`src/rtl/fm_uart_pkg.sv`:
```
`default_nettype none
// ============================================================================
//  Module      : fm_uart_pkg
//  Description : Shared constants, state encodings and a command-frame helper
//                for the UART register-access master.
//  Revision    : 1.0 - initial release
// ============================================================================
package fm_uart_pkg;

   // Command opcodes, the first byte of every command frame
   localparam logic [7:0] CMD_WR = 8'h57;
   localparam logic [7:0] CMD_RD = 8'h52;

   // Frame lengths in bytes
   localparam int WR_BYTES  = 5;
   localparam int RD_BYTES  = 3;
   localparam int RSP_BYTES = 2;

   // One 8N1 character: start + 8 data + stop
   localparam int FRAME_BITS = 10;

   // Master transaction states
   typedef enum logic [1:0] {
      ST_IDLE     = 2'd0,
      ST_SEND     = 2'd1,
      ST_WAIT_RSP = 2'd2,
      ST_DONE     = 2'd3
   } mst_state_t;

   // Receiver states
   typedef enum logic [1:0] {
      RX_IDLE  = 2'd0,
      RX_START = 2'd1,
      RX_DATA  = 2'd2,
      RX_STOP  = 2'd3
   } rx_state_t;

   // Byte idx of the command frame for the latched request
   function automatic logic [7:0] cmd_byte(input logic        wr,
                                           input logic [15:0] addr,
                                           input logic [15:0] wdata,
                                           input logic [2:0]  idx);
      case (idx)
         3'd0:    cmd_byte = wr ? CMD_WR : CMD_RD;
         3'd1:    cmd_byte = addr[15:8];
         3'd2:    cmd_byte = addr[7:0];
         3'd3:    cmd_byte = wdata[15:8];
         3'd4:    cmd_byte = wdata[7:0];
         default: cmd_byte = 8'hFF;
      endcase
   endfunction

endpackage
`default_nettype wire

```
`src/rtl/uart_rx_byte.sv`:
```
`default_nettype none
// ============================================================================
//  Module      : uart_rx_byte
//  Description : 8N1 UART byte receiver with 2-FF input synchronizer,
//                mid-bit start-glitch rejection and mid-bit data sampling.
//                o_byte_valid pulses for every completed character;
//                o_frame_err qualifies it when the stop bit sampled low.
//  Revision    : 1.0 - initial release
// ============================================================================
module uart_rx_byte
   import fm_uart_pkg::*;
#(
   parameter int CLKS_PER_BIT = 434
) (
   input  logic       i_clk,
   input  logic       i_rst,
   input  logic       i_rx,
   output logic [7:0] o_byte,
   output logic       o_byte_valid,
   output logic       o_frame_err
);

   localparam int             CNT_W   = $clog2(CLKS_PER_BIT);
   localparam logic [CNT_W-1:0] HALF_M1 = CNT_W'(CLKS_PER_BIT / 2 - 1);
   localparam logic [CNT_W-1:0] FULL_M1 = CNT_W'(CLKS_PER_BIT - 1);

   logic             sync1;
   logic             sync2;
   logic             sync3;
   logic             fall;
   rx_state_t        state;
   rx_state_t        state_nxt;
   logic [CNT_W-1:0] cnt;
   logic [2:0]       bit_idx;
   logic [7:0]       shreg;

   // Line idles high, so the falling edge of the synchronized line marks a start bit
   assign fall = sync3 & ~sync2;

   // Two-flop synchronizer plus one extra stage for edge detection
   always_ff @(posedge i_clk or posedge i_rst) begin
      if (i_rst) begin
         sync1 <= 1'b1;
         sync2 <= 1'b1;
         sync3 <= 1'b1;
      end else begin
         sync1 <= i_rx;
         sync2 <= sync1;
         sync3 <= sync2;
      end
   end

   // Receiver state register
   always_ff @(posedge i_clk or posedge i_rst) begin
      if (i_rst) begin
         state <= RX_IDLE;
      end else begin
         state <= state_nxt;
      end
   end

   // Receiver next-state: a start bit that is high again at mid-bit is a glitch
   always_comb begin
      state_nxt = state;
      case (state)
         RX_IDLE:  if (fall) state_nxt = RX_START;
         RX_START: if (cnt == HALF_M1) state_nxt = sync2 ? RX_IDLE : RX_DATA;
         RX_DATA:  if ((cnt == FULL_M1) && (bit_idx == 3'd7)) state_nxt = RX_STOP;
         RX_STOP:  if (cnt == FULL_M1) state_nxt = RX_IDLE;
         default:  state_nxt = RX_IDLE;
      endcase
   end

   // Bit timing, LSB-first shift and byte completion strobes
   always_ff @(posedge i_clk or posedge i_rst) begin
      if (i_rst) begin
         cnt          <= '0;
         bit_idx      <= 3'd0;
         shreg        <= 8'h00;
         o_byte       <= 8'h00;
         o_byte_valid <= 1'b0;
         o_frame_err  <= 1'b0;
      end else begin
         o_byte_valid <= 1'b0;
         o_frame_err  <= 1'b0;
         case (state)
            RX_IDLE: begin
               cnt     <= '0;
               bit_idx <= 3'd0;
            end
            RX_START: begin
               cnt <= (cnt == HALF_M1) ? '0 : cnt + 1'b1;
            end
            RX_DATA: begin
               if (cnt == FULL_M1) begin
                  cnt     <= '0;
                  shreg   <= {sync2, shreg[7:1]};
                  bit_idx <= bit_idx + 1'b1;
               end else begin
                  cnt <= cnt + 1'b1;
               end
            end
            RX_STOP: begin
               if (cnt == FULL_M1) begin
                  cnt          <= '0;
                  o_byte       <= shreg;
                  o_byte_valid <= 1'b1;
                  o_frame_err  <= ~sync2;
               end else begin
                  cnt <= cnt + 1'b1;
               end
            end
            default: cnt <= '0;
         endcase
      end
   end

endmodule
`default_nettype wire

```
`src/rtl/uart_reg_master.sv`:
```
`default_nettype none
// ============================================================================
//  Module      : uart_reg_master
//  Description : Host-side UART register-access initiator. Serializes a
//                parallel read/write request into an 8N1 command frame and,
//                for reads, collects the two-byte reply or times out.
//  Revision    : 1.0 - initial release
// ============================================================================
module uart_reg_master
   import fm_uart_pkg::*;
#(
   parameter int CLKS_PER_BIT = 434,
   parameter int TIMEOUT_CLKS = 50000
) (
   input  logic        i_clk,
   input  logic        i_rst,
   input  logic        i_req_valid,
   output logic        o_req_ready,
   input  logic        i_req_wr,
   input  logic [15:0] i_req_addr,
   input  logic [15:0] i_req_wdata,
   output logic        o_rsp_valid,
   output logic [15:0] o_rsp_rdata,
   output logic        o_rsp_timeout,
   output logic        o_busy,
   output logic        o_uart_mosi,
   input  logic        i_uart_miso
);

   localparam int                BAUD_W    = $clog2(CLKS_PER_BIT);
   localparam int                TMO_W     = $clog2(TIMEOUT_CLKS + 1);
   localparam logic [BAUD_W-1:0] BAUD_LAST = BAUD_W'(CLKS_PER_BIT - 1);
   localparam logic [TMO_W-1:0]  TMO_LAST  = TMO_W'(TIMEOUT_CLKS - 1);
   localparam logic [3:0]        STOP_BIT  = 4'(FRAME_BITS - 1);

   mst_state_t        state;
   mst_state_t        state_nxt;

   logic              req_wr;
   logic [15:0]       req_addr;
   logic [15:0]       req_wdata;
   logic [2:0]        byte_idx;
   logic [3:0]        bit_idx;
   logic [BAUD_W-1:0] baud_cnt;
   logic [TMO_W-1:0]  tmo_cnt;
   logic              got_hi;
   logic [7:0]        rsp_hi;
   logic              tx_line;

   logic [7:0]        rx_byte;
   logic              rx_valid;
   logic              rx_err;

   logic              handshake;
   logic [2:0]        last_byte;
   logic [7:0]        cur_byte;
   logic              bit_end;
   logic              byte_end;
   logic              frame_end;
   logic              good_byte;
   logic              rsp_complete;
   logic              tmo_expired;

   uart_rx_byte #(
      .CLKS_PER_BIT (CLKS_PER_BIT)
   ) u_rx (
      .i_clk        (i_clk),
      .i_rst        (i_rst),
      .i_rx         (i_uart_miso),
      .o_byte       (rx_byte),
      .o_byte_valid (rx_valid),
      .o_frame_err  (rx_err)
   );

   assign o_uart_mosi  = tx_line;
   assign handshake    = (state == ST_IDLE) && i_req_valid;
   assign last_byte    = req_wr ? 3'(WR_BYTES - 1) : 3'(RD_BYTES - 1);
   assign cur_byte     = cmd_byte(req_wr, req_addr, req_wdata, byte_idx);
   assign bit_end      = (state == ST_SEND) && (baud_cnt == BAUD_LAST);
   assign byte_end     = bit_end && (bit_idx == STOP_BIT);
   assign frame_end    = byte_end && (byte_idx == last_byte);
   // Bytes with a bad stop bit, or arriving outside WAIT_RSP, are ignored
   assign good_byte    = (state == ST_WAIT_RSP) && rx_valid && !rx_err;
   assign rsp_complete = good_byte && got_hi;
   // A byte landing in the expiry cycle takes precedence over the timeout
   assign tmo_expired  = (state == ST_WAIT_RSP) && !good_byte && (tmo_cnt == TMO_LAST);

   // Transaction state register
   always_ff @(posedge i_clk or posedge i_rst) begin
      if (i_rst) begin
         state <= ST_IDLE;
      end else begin
         state <= state_nxt;
      end
   end

   // Transaction next-state and handshake/status outputs
   always_comb begin
      state_nxt   = state;
      o_req_ready = 1'b0;
      o_busy      = 1'b1;
      o_rsp_valid = 1'b0;
      case (state)
         ST_IDLE: begin
            o_req_ready = 1'b1;
            o_busy      = 1'b0;
            if (handshake) state_nxt = ST_SEND;
         end
         ST_SEND: begin
            if (frame_end) state_nxt = req_wr ? ST_DONE : ST_WAIT_RSP;
         end
         ST_WAIT_RSP: begin
            if (rsp_complete || tmo_expired) state_nxt = ST_DONE;
         end
         ST_DONE: begin
            o_rsp_valid = 1'b1;
            state_nxt   = ST_IDLE;
         end
         default: state_nxt = ST_IDLE;
      endcase
   end

   // Request latch, TX shifter, reply collection and timeout counter
   always_ff @(posedge i_clk or posedge i_rst) begin
      if (i_rst) begin
         req_wr        <= 1'b0;
         req_addr      <= 16'h0000;
         req_wdata     <= 16'h0000;
         byte_idx      <= 3'd0;
         bit_idx       <= 4'd0;
         baud_cnt      <= '0;
         tmo_cnt       <= '0;
         got_hi        <= 1'b0;
         rsp_hi        <= 8'h00;
         tx_line       <= 1'b1;
         o_rsp_rdata   <= 16'h0000;
         o_rsp_timeout <= 1'b0;
      end else begin
         case (state)
            ST_IDLE: begin
               if (handshake) begin
                  req_wr    <= i_req_wr;
                  req_addr  <= i_req_addr;
                  req_wdata <= i_req_wdata;
                  byte_idx  <= 3'd0;
                  bit_idx   <= 4'd0;
                  baud_cnt  <= '0;
                  tx_line   <= 1'b0;
               end
            end
            ST_SEND: begin
               if (bit_end) begin
                  baud_cnt <= '0;
                  if (byte_end) begin
                     bit_idx <= 4'd0;
                     if (frame_end) begin
                        tx_line <= 1'b1;
                        tmo_cnt <= '0;
                        got_hi  <= 1'b0;
                        if (req_wr) o_rsp_timeout <= 1'b0;
                     end else begin
                        byte_idx <= byte_idx + 1'b1;
                        tx_line  <= 1'b0;
                     end
                  end else begin
                     // Bit idx (0..7) of the next slot is data bit idx; slot 9 is stop
                     bit_idx <= bit_idx + 1'b1;
                     tx_line <= (bit_idx < 4'd8) ? cur_byte[bit_idx[2:0]] : 1'b1;
                  end
               end else begin
                  baud_cnt <= baud_cnt + 1'b1;
               end
            end
            ST_WAIT_RSP: begin
               if (good_byte) begin
                  tmo_cnt <= '0;
                  if (got_hi) begin
                     o_rsp_rdata   <= {rsp_hi, rx_byte};
                     o_rsp_timeout <= 1'b0;
                  end else begin
                     rsp_hi <= rx_byte;
                     got_hi <= 1'b1;
                  end
               end else if (tmo_expired) begin
                  o_rsp_rdata   <= 16'h0000;
                  o_rsp_timeout <= 1'b1;
               end else begin
                  tmo_cnt <= tmo_cnt + 1'b1;
               end
            end
            default: begin
               tx_line <= 1'b1;
            end
         endcase
      end
   end

endmodule
`default_nettype wire
```
`config.mk`:
```
export PLATFORM = asap7
export DESIGN_NAME = uart_reg_master
export DESIGN_NICKNAME = d
export VERILOG_FILES = /design/src/rtl/fm_uart_pkg.sv /design/src/rtl/uart_rx_byte.sv /design/src/rtl/uart_reg_master.sv
export SDC_FILE = /design/constraint.sdc
export NUM_CORES = 1
export LEC_CHECK = 0
export BUFFER_PORTS_ARGS = -buffer_cell BUFx2_ASAP7_75t_R
export CAP_MARGIN = 20
export CORE_MARGIN = 2
export CORE_UTILIZATION = 54
export CORNER = TC
export DETAILED_ROUTE_END_ITERATION = 10
export PLACE_DENSITY_LB_ADDON = 0.1
export SYNTH_ARGS = -nofsm -noshare
export SYNTH_HDL_FRONTEND = slang
export SYNTH_SLANG_ARGS = --single-unit
```
`constraint.sdc`:
```
# times in ps, capacitances in fF
create_clock -name i_clk -period 600 [get_ports i_clk]
set_input_delay 90 -clock i_clk [delete_from_list [all_inputs] [get_ports i_clk]]
set_output_delay 90 -clock i_clk [all_outputs]
set_load 3 [all_outputs]
```
==> flow_metrics.tcl, run 1 <==
set metrics [dict create \
    cts-htree-levels 4 \
    skew_ps 5.78 \
    critPathTopFamily "simple AND/OR/NAND/NOR gates" \
    setup_ws_ps 163 \
    dr_total_vias 6379 \
    power.leakage_nw 79.0 \
    status "finished, final reports clean" \
    max_cap_viol_count 0 \
    io_buffers 57 \
    r2r_end "tmo_cnt[9]$_DFFE_PP0P_" \
    cts_tree "built" \
    ir_drop_mv 2.48 \
    cts_setup_buffers 0 \
    viasPerCell 7.03 \
    final-setup-viol-count 0 \
    gp_congestion 0.575 \
    synth_area_um2 94.2 \
    critPathLaunch "baud_cnt[0]$_DFFE_PP0P_" \
    yosysWarnings 1 \
    drive_gt1_share_pct 25.5 \
    ys_ff_latch 129 \
    worstPathRequired_ps 664 \
    critPathMaxStageDelay_ps 81 \
    slew_headroom_pct 29.4 \
    finalPower_mw 0.616 \
    maxClockFrequency_ghz 2.29 \
    numCtsBuffers 17 \
    grt_pass1_vias 5796 \
    rsz0062_at_grt "false" \
    drt_iter0_markers 239 \
    fin_nets 837 \
    reg2reg_slack_ps 163 \
    timing.rr.start "baud_cnt[0]$_DFFE_PP0P_" \
    drc 0 \
    cts.repair.resized 0 \
    dieArea_um2 296 \
    end_kind "register" \
    grt-ovfl-total 0 \
    cp_slowest_cell "DFFASRHQNx1" \
    grt_pass1_wl_mm 2.81 \
    synth.area.top_cells "DFFASRHQNx1, OR3x1, NAND2x1, OA21x2, OAI21x1" \
    cts_hold_buffers 0 \
    hold_violations 0 \
    cts_buffer_depth 2 \
    crit_cells 7 \
    wl_per_cell_um 1.89 \
    insertedDiodeCount 0 \
    crit_type "reg -> reg" \
    cp-start-kind "register" \
    grtUsageTotal_pct 7.04 \
    die_h_um 17.2 \
    crit_chain "OR4x1 -> OR5x1 -> OR5x1 -> OA21x2 -> OR5x1 -> XOR2x2 -> AND2x4" \
    fill_cells 891 \
    pre_cts_ws_ps 169 \
    synth_top_cell_area_share_pct 51.9 \
    utilization_pct 64.8 \
    min_period_ps 437 \
    r2r_cells 7 \
    hp-class "in -> reg" \
    dpl.hpwl_mm 1.24 \
    initial_utilization_pct 55.4 \
    firstDrtPassIters 4 \
    worstPathArrival_ps 500 \
    syn_to_final_growth_pct 17.0 \
    yosysSeqAreaShare_pct 51.9 \
    post-route-period-util_pct 72.8 \
    core.rowCount 48 \
    path_common_cell "OR5x1" \
    syn_inst 622 \
    die_w_um 17.2 \
    cp-endpoint "tmo_cnt[9]$_DFFE_PP0P_" \
    ant_nets 0 \
    slew_viol_final 0 \
    yosysUniqueCellTypes 32 \
    drt-total-wl_mm 1.71 \
    synth_top_area_cell "DFFASRHQNx1" \
    core_area_um2 170 \
    clkSinkCount 129 \
    worst_pin_slew_ps 226 \
    clk_pin_slew_worst_paths_ps 16 \
    path_buf_inv 0 \
    grt_max_degree 77 \
    tns_ps 0 \
    synth_area_per_cell_um2 0.151 \
    power_density_nw_per_um2 5580 \
    clock_latency_ps 84 \
    cts-root-buf "BUFx4" \
    cp_max_fo 10 \
    num_io_pins 58 \
]
==> layout by cell type, fill, tap and decap left out, types with 3 or more instances in the layout <==
master and instances:
BUFx3 3, OR5x1 6, AO22x1 3, AND4x1 5, OAI21x1 33, AO32x1 3, OA21x2 45, OR3x1 58
BUFx10 17, AND5x1 3, XNOR2x2 4, AND2x2 34, NAND2x1 57, OR2x2 11, BUFx8 3, DFFASRHQNx1 129
NOR2x1 12, TIEHIx1 129, BUFx2 57, INVx1 54, OA211x2 9, INVx4 4, AO21x1 27, AOI21x1 29
AND3x1 35, OR4x1 16, INVx3 3, XOR2x2 8
==> cells by family (layout without fill, tap and decap cells) <==
| family | Yosys count | in the layout | share of synthesized area, % |
|---|---|---|---|
| AOI/OAI and AO/OA | 155 | 155 | 18.0 |
| DFF | 129 | 129 | 51.9 |
| other | 1 | 129 | 0.0464 |
| buffers and inverters | 85 | 147 | 4.95 |
| xor gates and xnor gates | 12 | 12 | 2.04 |
| and+or+nand+nor | 240 | 240 | 23.0 |
==> sequential cells by signal, summed over array words and instances, names as in the netlist, 2 cells and up <==
name and flops:
o_rsp_rdata 16, req_addr 16, req_wdata 16, tmo_cnt 16, baud_cnt 9, u_rx.cnt 9, rsp_hi 8, u_rx.o_byte 8
u_rx.shreg 8, bit_idx 4, byte_idx 3, u_rx.bit_idx 3, state 2, u_rx.state 2
==> synth_stat cells (all sizes together) <==
cell         n
DFFASRHQN  129
OR3         58
NAND2       57
INV         55
OA21        45
AND3        36
AND2        35
OAI21       33
BUF         30
AOI21       29
AO21        27
OR4         16
NOR2        12
OR2         11
OA211        9
XOR2         8
OR5          6
AND4         5
XNOR2        4
AND5         3
AO22         3
AO32         3
AOI211       2
AO221        1
AO33         1
AOI221       1
NAND3        1
OAI22        1
TIEHI        1
==> per-layer routing <==
| metal | share of wire (%) | routed length [um] | track usage, % | up-vias |
|---|---|---|---|---|
| M2 | 39 | 665 | 16.2 | 3609 |
| M3 | 50 | 856 | 13.8 | 358 |
| M4 | 9.2 | 157 | 2.80 | 48 |
| M5 | 2.0 | 34 | 1.64 | 0 |
| M6 | 0 | 0 | 0 | 0 |
| M7 | 0 | 0 | 0 | - |
| M1 | - | - | - | 2364 |
==> power by group <==
group	switching (mW)	internal (mW)
clock network	0.110	0.148
registers	0.0335	0.211
logic	0.0516	0.0608
==> through the flow <==
| stage | hold WS (ps) | area, um^2 | instances |
|---|---|---|---|
| CTS | 4.64 | 110 | 907 |
| finish | 7.25 | 110 | 908 |
| global placement | 47.9 | 105 | 876 |
| detailed placement | 47.9 | 105 | 876 |
| global route | 0.948 | 110 | 908 |
| floorplan | 46.6 | 99.8 | 750 |
==> layout make-up <==
class                      instances  area [um^2]  share of cell area (%)
inverter                          55         2.43                    2.21
tie                              129         5.64                    5.12
sequential                       129         48.9                    44.3
clock buffer                      21         4.10                    3.72
tap                               96         2.80                    2.54
multi-input combinational        407         40.6                    36.8
clock inverter                    10        0.933                   0.846
timing repair buffer              61         4.86                    4.40
==> worst min path at each step <==
stage	depth (start not counted)	from	slack, ps	to
6_report	1	i_uart_miso	7	u_rx.sync1$_DFF_PP1_
5_1_grt	1	i_uart_miso	0.9	u_rx.sync1$_DFF_PP1_
4_1_cts	1	i_uart_miso	5	u_rx.sync1$_DFF_PP1_
3_5_place_dp	1	u_rx.sync1$_DFF_PP1_	48	u_rx.sync2$_DFF_PP1_
3_3_place_gp	1	u_rx.sync1$_DFF_PP1_	48	u_rx.sync2$_DFF_PP1_
2_1_floorplan	1	u_rx.sync1$_DFF_PP1_	47	u_rx.sync2$_DFF_PP1_
Note: power is estimated with default switching activity, not from simulation.
==> run 2: changes to the inputs <==
- clock period: 600 -> 380 ps (I/O delays scaled with it)
==> run 2 against run 1 <==
- global-route usage rose by 0.40 points
- setup slack got worse by 180 ps
- clock-buffer cell count grew 5
- worst hold slack better by 1.9 ps
- clock skew shrank 0.48 ps
- wire length rose by 3.9%
- critical endpoint unchanged
- critical path depth did not move
- fmax grew 11%
- the run now ends with setup timing unresolved
- final cell count grew 7.5%
- highest routed layer unchanged
- power up 66%
- non-clock buffer count is 68 higher
==> flow_metrics.tcl, run 2 (synthesized netlist as in run 1, its figures left out) <==
set metrics [dict create \
    status "finished with violations" \
    violations "setup timing" \
    cts-root-buf "BUFx4" \
    numCtsBuffers 17 \
    cts_tree "built" \
    hold_violations 0 \
    maxClockFrequency_ghz 2.54 \
    ant_nets 0 \
    path_common_cell "OR5x1" \
    wl_m2_um 683 \
    io_buffers 57 \
    clockPowerShare_pct 42.5 \
    pre_cts_ws_ps -6.63 \
    clk_pin_slew_worst_paths_ps 15 \
    worst_pin_slew_ps 181 \
    drt-total-wl_mm 1.78 \
    final-setup-viol-count 5 \
    drc 0 \
    rsz0062_at_grt "true" \
    drt_iter0_markers 218 \
    route.m4.wl_um 147 \
    cp-start-kind "register" \
    crit_chain "OR4x1 -> OR5x1 -> OR5x1 -> OA21x2 -> OR5x1 -> XOR2x2 -> AND2x4" \
    critPathMaxStageDelay_ps 63 \
    layout_common_cells "DFFASRHQNx1, TIEHIx1, BUFx2, OR3x1, NAND2x1" \
    dieArea_um2 296 \
    dr_total_vias 6561 \
    dpl.hpwl_mm 1.32 \
    fin_nets 905 \
    end_kind "register" \
    min_period_ps 394 \
    cts_buffer_depth 2 \
    wl_per_cell_um 1.82 \
    grtUsageTotal_pct 7.45 \
    firstDrtPassIters 4 \
    max_cap_viol_count 0 \
    die_w_um 17.2 \
    switchingPower_mw 0.300 \
    cts-htree-levels 4 \
    slew_headroom_pct 43.4 \
    internal_power_mw 0.721 \
    seqPwrFrac_pct 36.6 \
    tns_ps -29.4 \
    ir_drop_mv 3.63 \
    num_io_pins 58 \
    grt_pass1_wl_mm 2.98 \
    dr_wl_m3_um 916 \
    core_area_um2 170 \
    worstPathArrival_ps 457 \
    worstPathRequired_ps 443 \
    grt_pass1_vias 6120 \
    cp_max_fo 8 \
    power.leakage_nw 87.4 \
    drive_gt1_share_pct 31.4 \
    grt_max_degree 68 \
    clkSinkCount 129 \
    initial_utilization_pct 55.4 \
    viasPerCell 6.72 \
    core.rowCount 48 \
    syn_to_final_growth_pct 23.0 \
    highest_layer "M5" \
    post-route-period-util_pct 104 \
    gp_congestion 0.593 \
    clock_latency_ps 83 \
    hp-class "in -> reg" \
    p_comb_share_pct 21.0 \
    cp_slowest_cell "OR5x1" \
    setup_ws_ps -13.9 \
    crit_type "reg -> reg" \
    power_density_nw_per_um2 8820 \
    skew_ps 5.30 \
    die_h_um 17.2 \
    slew_viol_final 0 \
    swShare_pct 29.4 \
    grt-ovfl-total 0 \
    insertedDiodeCount 0 \
]
[run 2: area by class of cell]
type	instances	area, um^2
Fill cell	928	54.2
Sequential cell	129	48.9
Multi-Input combinational cell	407	40.6
Timing Repair Buffer	129	10.1
Tie cell	129	5.64
Clock buffer	26	4.99
Tap cell	96	2.80
Inverter	55	2.43
Clock inverter	5	0.437
[run 2: path summary, 6_finish.rpt]
kind,slack (ps),endpoint,cells after the start,start
worst max-delay path,-14,tmo_cnt[9]$_DFFE_PP0P_,7,baud_cnt[0]$_DFFE_PP0P_
min in group asynchronous,11,u_rx.cnt[1]$_DFF_PP0_,2,i_rst
max in group asynchronous,250,o_rsp_rdata[8]$_DFFE_PP0P_,3,i_rst
worst min-delay path,9,u_rx.sync1$_DFF_PP1_,3,i_uart_miso
worst max register to register,-14,tmo_cnt[9]$_DFFE_PP0P_,7,baud_cnt[0]$_DFFE_PP0P_
worst min register to register,48,u_rx.sync2$_DFF_PP1_,1,u_rx.sync1$_DFF_PP1_
[run 2: routing by layer]
layer | GRT usage, % | up-vias
M1 | - | 2500
M2 | 17.2 | 3677
M3 | 14.9 | 339
M4 | 2.49 | 45
M5 | 1.76 | 0
M6 | 0 | 0
M7 | 0 | -
[run 2: power groups by stage]
stage	Sequential, mW	Combinational [mW]	Clock, mW
floorplan	0.377	0.169	0
finish	0.373	0.214	0.434
detailed placement	0.380	0.206	0
global route	0.376	0.225	0.453
CTS	0.374	0.214	0.438
global placement	0.379	0.203	0
[run 2: what timing repair did]
| action | 4_1_cts | 5_1_grt |
|---|---|---|
| endpoints found under the hold margin | 34 | 0 |
| pin swaps | 3 | 3 |
| gates resized for setup | 0 | 1 |
| hold buffers | 35 | 0 |
| gates cloned | 0 | 0 |
| endpoints found under the setup margin | 4 | 6 |
| setup buffers | 2 | 3 |
[run 2: per-stage QoR]
stage	hold WS (ps)	area (um^2)	power, mW	util [%]	cells
6_report	9.10	116	1.02	68.1	976
5_1_grt	3.47	116	1.05	68.1	976
4_1_cts	5.69	116	1.03	68.0	973
3_5_place_dp	48.2	107	0.585	63.2	905
3_3_place_gp	46.8	107	0.582	63.2	905
2_1_floorplan	46.6	99.8	0.545	-	750
[run 2: worst max-delay path: cells and delay by family (launching register included)]
| family | cells | cell delay [ps] |
|---|---|---|
| AO/OA/AOI/OAI | 1 | 39 |
| XOR/XNOR | 1 | 41 |
| flip-flops | 1 | 62 |
| AND/OR/NAND/NOR | 5 | 230 |
==> run 3: changes to the inputs <==
- CORE_ASPECT_RATIO: default -> 1.75
- CORE_UTILIZATION: 54 -> 55
- SYNTH_HIERARCHICAL: default -> 1
- SYNTH_MINIMUM_KEEP_SIZE: default -> 0
==> run 3 against run 2 <==
- the flow now finishes without violations
- wire length rose by 7.7%
- register-to-register slack improved by 42 ps
- final cell count rose by 7.0%
- worst hold slack got worse by 3.1 ps
- cell area rose by 2.6%
- highest routed layer unchanged
==> flow_metrics.tcl, run 3 <==
set metrics [dict create \
    status "finished, final reports clean" \
    core.rowCount 64 \
    num_io_pins 58 \
    min_from "i_uart_miso" \
    fin_hold_ws_ps 5.99 \
    end_kind "register" \
    clock_latency_ps 86 \
    cts_hold_buffers 36 \
    min_period_ps 352 \
    core_area_um2 174 \
    timing.rr.start "tmo_cnt[1]$_DFFE_PP0P_" \
    power.leakage_nw 88.0 \
    cp-start-kind "register" \
    clkSinkCount 129 \
    grt_max_degree 47 \
    critPathMaxStageDelay_ps 73 \
    cts-htree-levels 4 \
    power_density_nw_per_um2 9580 \
    synth_adder_area_share_pct 0 \
    setup_ws_ps 28.4 \
    dpl.hpwl_mm 1.41 \
    drive_gt1_share_pct 31.0 \
    synth_area_per_cell_um2 0.146 \
    dieArea_um2 306 \
    worst_pin_slew_ps 175 \
    cp_max_fo 6 \
    worstPathArrival_ps 415 \
    insertedDiodeCount 0 \
    synth_top_cell_area_share_pct 49.7 \
    tns_ps 0 \
    synth.most_common_cell "DFFASRHQNx1" \
    viasPerCell 6.60 \
    synth_area_um2 98.5 \
    gp_congestion 0.578 \
    grtUsageTotal_pct 7.71 \
    synth_top_area_cell "DFFASRHQNx1" \
    ys_top_cells_by_count "DFFASRHQNx1, INVx1, OA21x2, NAND2x1, AO21x1" \
    crit_type "reg -> reg" \
    yosysSeqAreaShare_pct 49.7 \
    drt_iter0_markers 182 \
    numCtsBuffers 17 \
    route.m4.wl_um 145 \
    maxClockFrequency_ghz 2.84 \
    syn_to_final_growth_pct 20.8 \
    cts.repair.resized 0 \
    cts_buffer_depth 2 \
    cp_slowest_cell "DFFASRHQNx1" \
    path_buf_inv 0 \
    io_buffers 57 \
    dpl.cell_count 976 \
    synth-simple-area-share_pct 21.6 \
    critPathTopFamily "simple AND/OR/NAND/NOR gates" \
    layout_common_cells "DFFASRHQNx1, TIEHIx1, BUFx2, INVx1, OA21x2" \
    cts-root-buf "BUFx4" \
    final-setup-viol-count 0 \
    layout.cells.non_filler 1044 \
    synth.area.top_cells "DFFASRHQNx1, OA21x2, NAND2x1, AO21x1, OR3x1" \
    post_dp_cell_area_um2 111 \
    initial_utilization_pct 56.7 \
    cts_tree "built" \
    grt_pass1_wl_mm 3.14 \
    slew_headroom_pct 45.2 \
    synth_xor_area_share_pct 1.47 \
    die_w_um 14.1 \
    fin_area_um2 119 \
    grt-ovfl-total 0 \
    slew_viol_final 0 \
    synth_compound_area_share_pct 21.1 \
    clk_pin_slew_worst_paths_ps 15 \
    utilization_pct 68.5 \
    dr_wl_m3_mm 1.10 \
    rsz0062_at_grt "false" \
    fin_nets 940 \
    die_h_um 21.7 \
    yosysUniqueCellTypes 34 \
    post-route-period-util_pct 92.5 \
    wl_m2_um 629 \
    hold_violations 0 \
    drc 0 \
    grt_pass1_vias 6560 \
    worstPathRequired_ps 443 \
    ys_ff_latch 129 \
    dr_total_vias 6892 \
    ir_drop_mv 4.18 \
    finalPower_mw 1.14 \
    async_reset_ff_share_pct 100 \
    synth_comb_area_leader "simple AND/OR/NAND/NOR gates" \
    wl_per_cell_um 1.84 \
    synthFlopType "DFFASRHQNx1" \
    pre_cts_ws_ps 30.6 \
    skew_ps 6.37 \
    firstDrtPassIters 4 \
    drt-total-wl_mm 1.92 \
    crit_chain "OR4x1 -> OR5x1 -> OR5x1 -> OR2x2 -> OR5x1 -> OAI21x1" \
    critPathLaunch "tmo_cnt[1]$_DFFE_PP0P_" \
    max_cap_viol_count 0 \
    hp-class "in -> reg" \
    path_common_cell "OR5x1" \
    syn_inst 676 \
    cts_setup_buffers 0 \
    yosysWarnings 33 \
    ant_nets 0 \
]
run 3: cell types whose count changed after synthesis, sizes merged, moves of 6 or more:
| cell | before | now |
|---|---|---|
| INV | 55 | 75 |
| AND2 | 35 | 21 |
| NAND2 | 57 | 63 |
| OA21 | 45 | 71 |
| AND4 | 5 | 27 |
| AND3 | 36 | 14 |
| AO21 | 27 | 47 |
| AOI21 | 29 | 21 |
| NOR2 | 12 | 21 |
| OR3 | 58 | 46 |
run 3: where the power goes:
part	total, mW	leakage (nW)	internal, mW	switching (mW)
clock	0.400	6.97	0.227	0.173
sequential	0.415	20.4	0.358	0.0570
combinational	0.324	60.7	0.174	0.151
total	1.14	88.0	0.758	0.381
run 3: routing by layer:
metal | track usage [%] | vias to the layer above | part of all wire, %
M1 | - | 2654 | -
M2 | 14.9 | 3888 | 33
M3 | 17.3 | 313 | 57
M4 | 2.81 | 37 | 7.6
M5 | 2.15 | 0 | 2.2
M6 | 0 | 0 | 0
M7 | 0 | - | 0
run 3: worst reg2reg max path, delay by kind of cell (launching register included):
kind             cells  stage delay (ps)
AND/OR/NAND/NOR      5              247
flip-flops           1               73
AO/OA/AOI/OAI        1               10
run 3: logic make-up after synthesis:
family / after synthesis
DFF: 129
and+or+nand+nor: 232
buffers and inverters: 110
other: 2
AOI/OAI and AO/OA: 194
xor gates and xnor gates: 9
run 3: path summary, 6_finish.rpt:
check	endpoint	slack [ps]	cells past startpoint
worst max-delay path	tmo_cnt[15]$_DFFE_PP0P_	28	6
worst min-delay path	u_rx/sync1$_DFF_PP1_	6	3
worst max register to register	tmo_cnt[15]$_DFFE_PP0P_	28	6
worst min register to register	u_rx/sync2$_DFF_PP1_	47	1
max in group asynchronous	u_rx/o_frame_err$_DFF_PP0_	239	4
min in group asynchronous	req_wdata[4]$_DFFE_PP0P_	10	3
run 3: cell type report:
| type | instances | area, um^2 |
|---|---|---|
| flip-flops and latches | 129 | 48.9 |
| fillers | 916 | 54.6 |
| multi-input cells | 435 | 43.5 |
| clock inverters | 11 | 0.977 |
| well taps | 128 | 3.73 |
| repair buffers | 116 | 8.91 |
| clock buffers | 21 | 3.97 |
| tie cells | 129 | 5.64 |
| inverters | 75 | 3.34 |
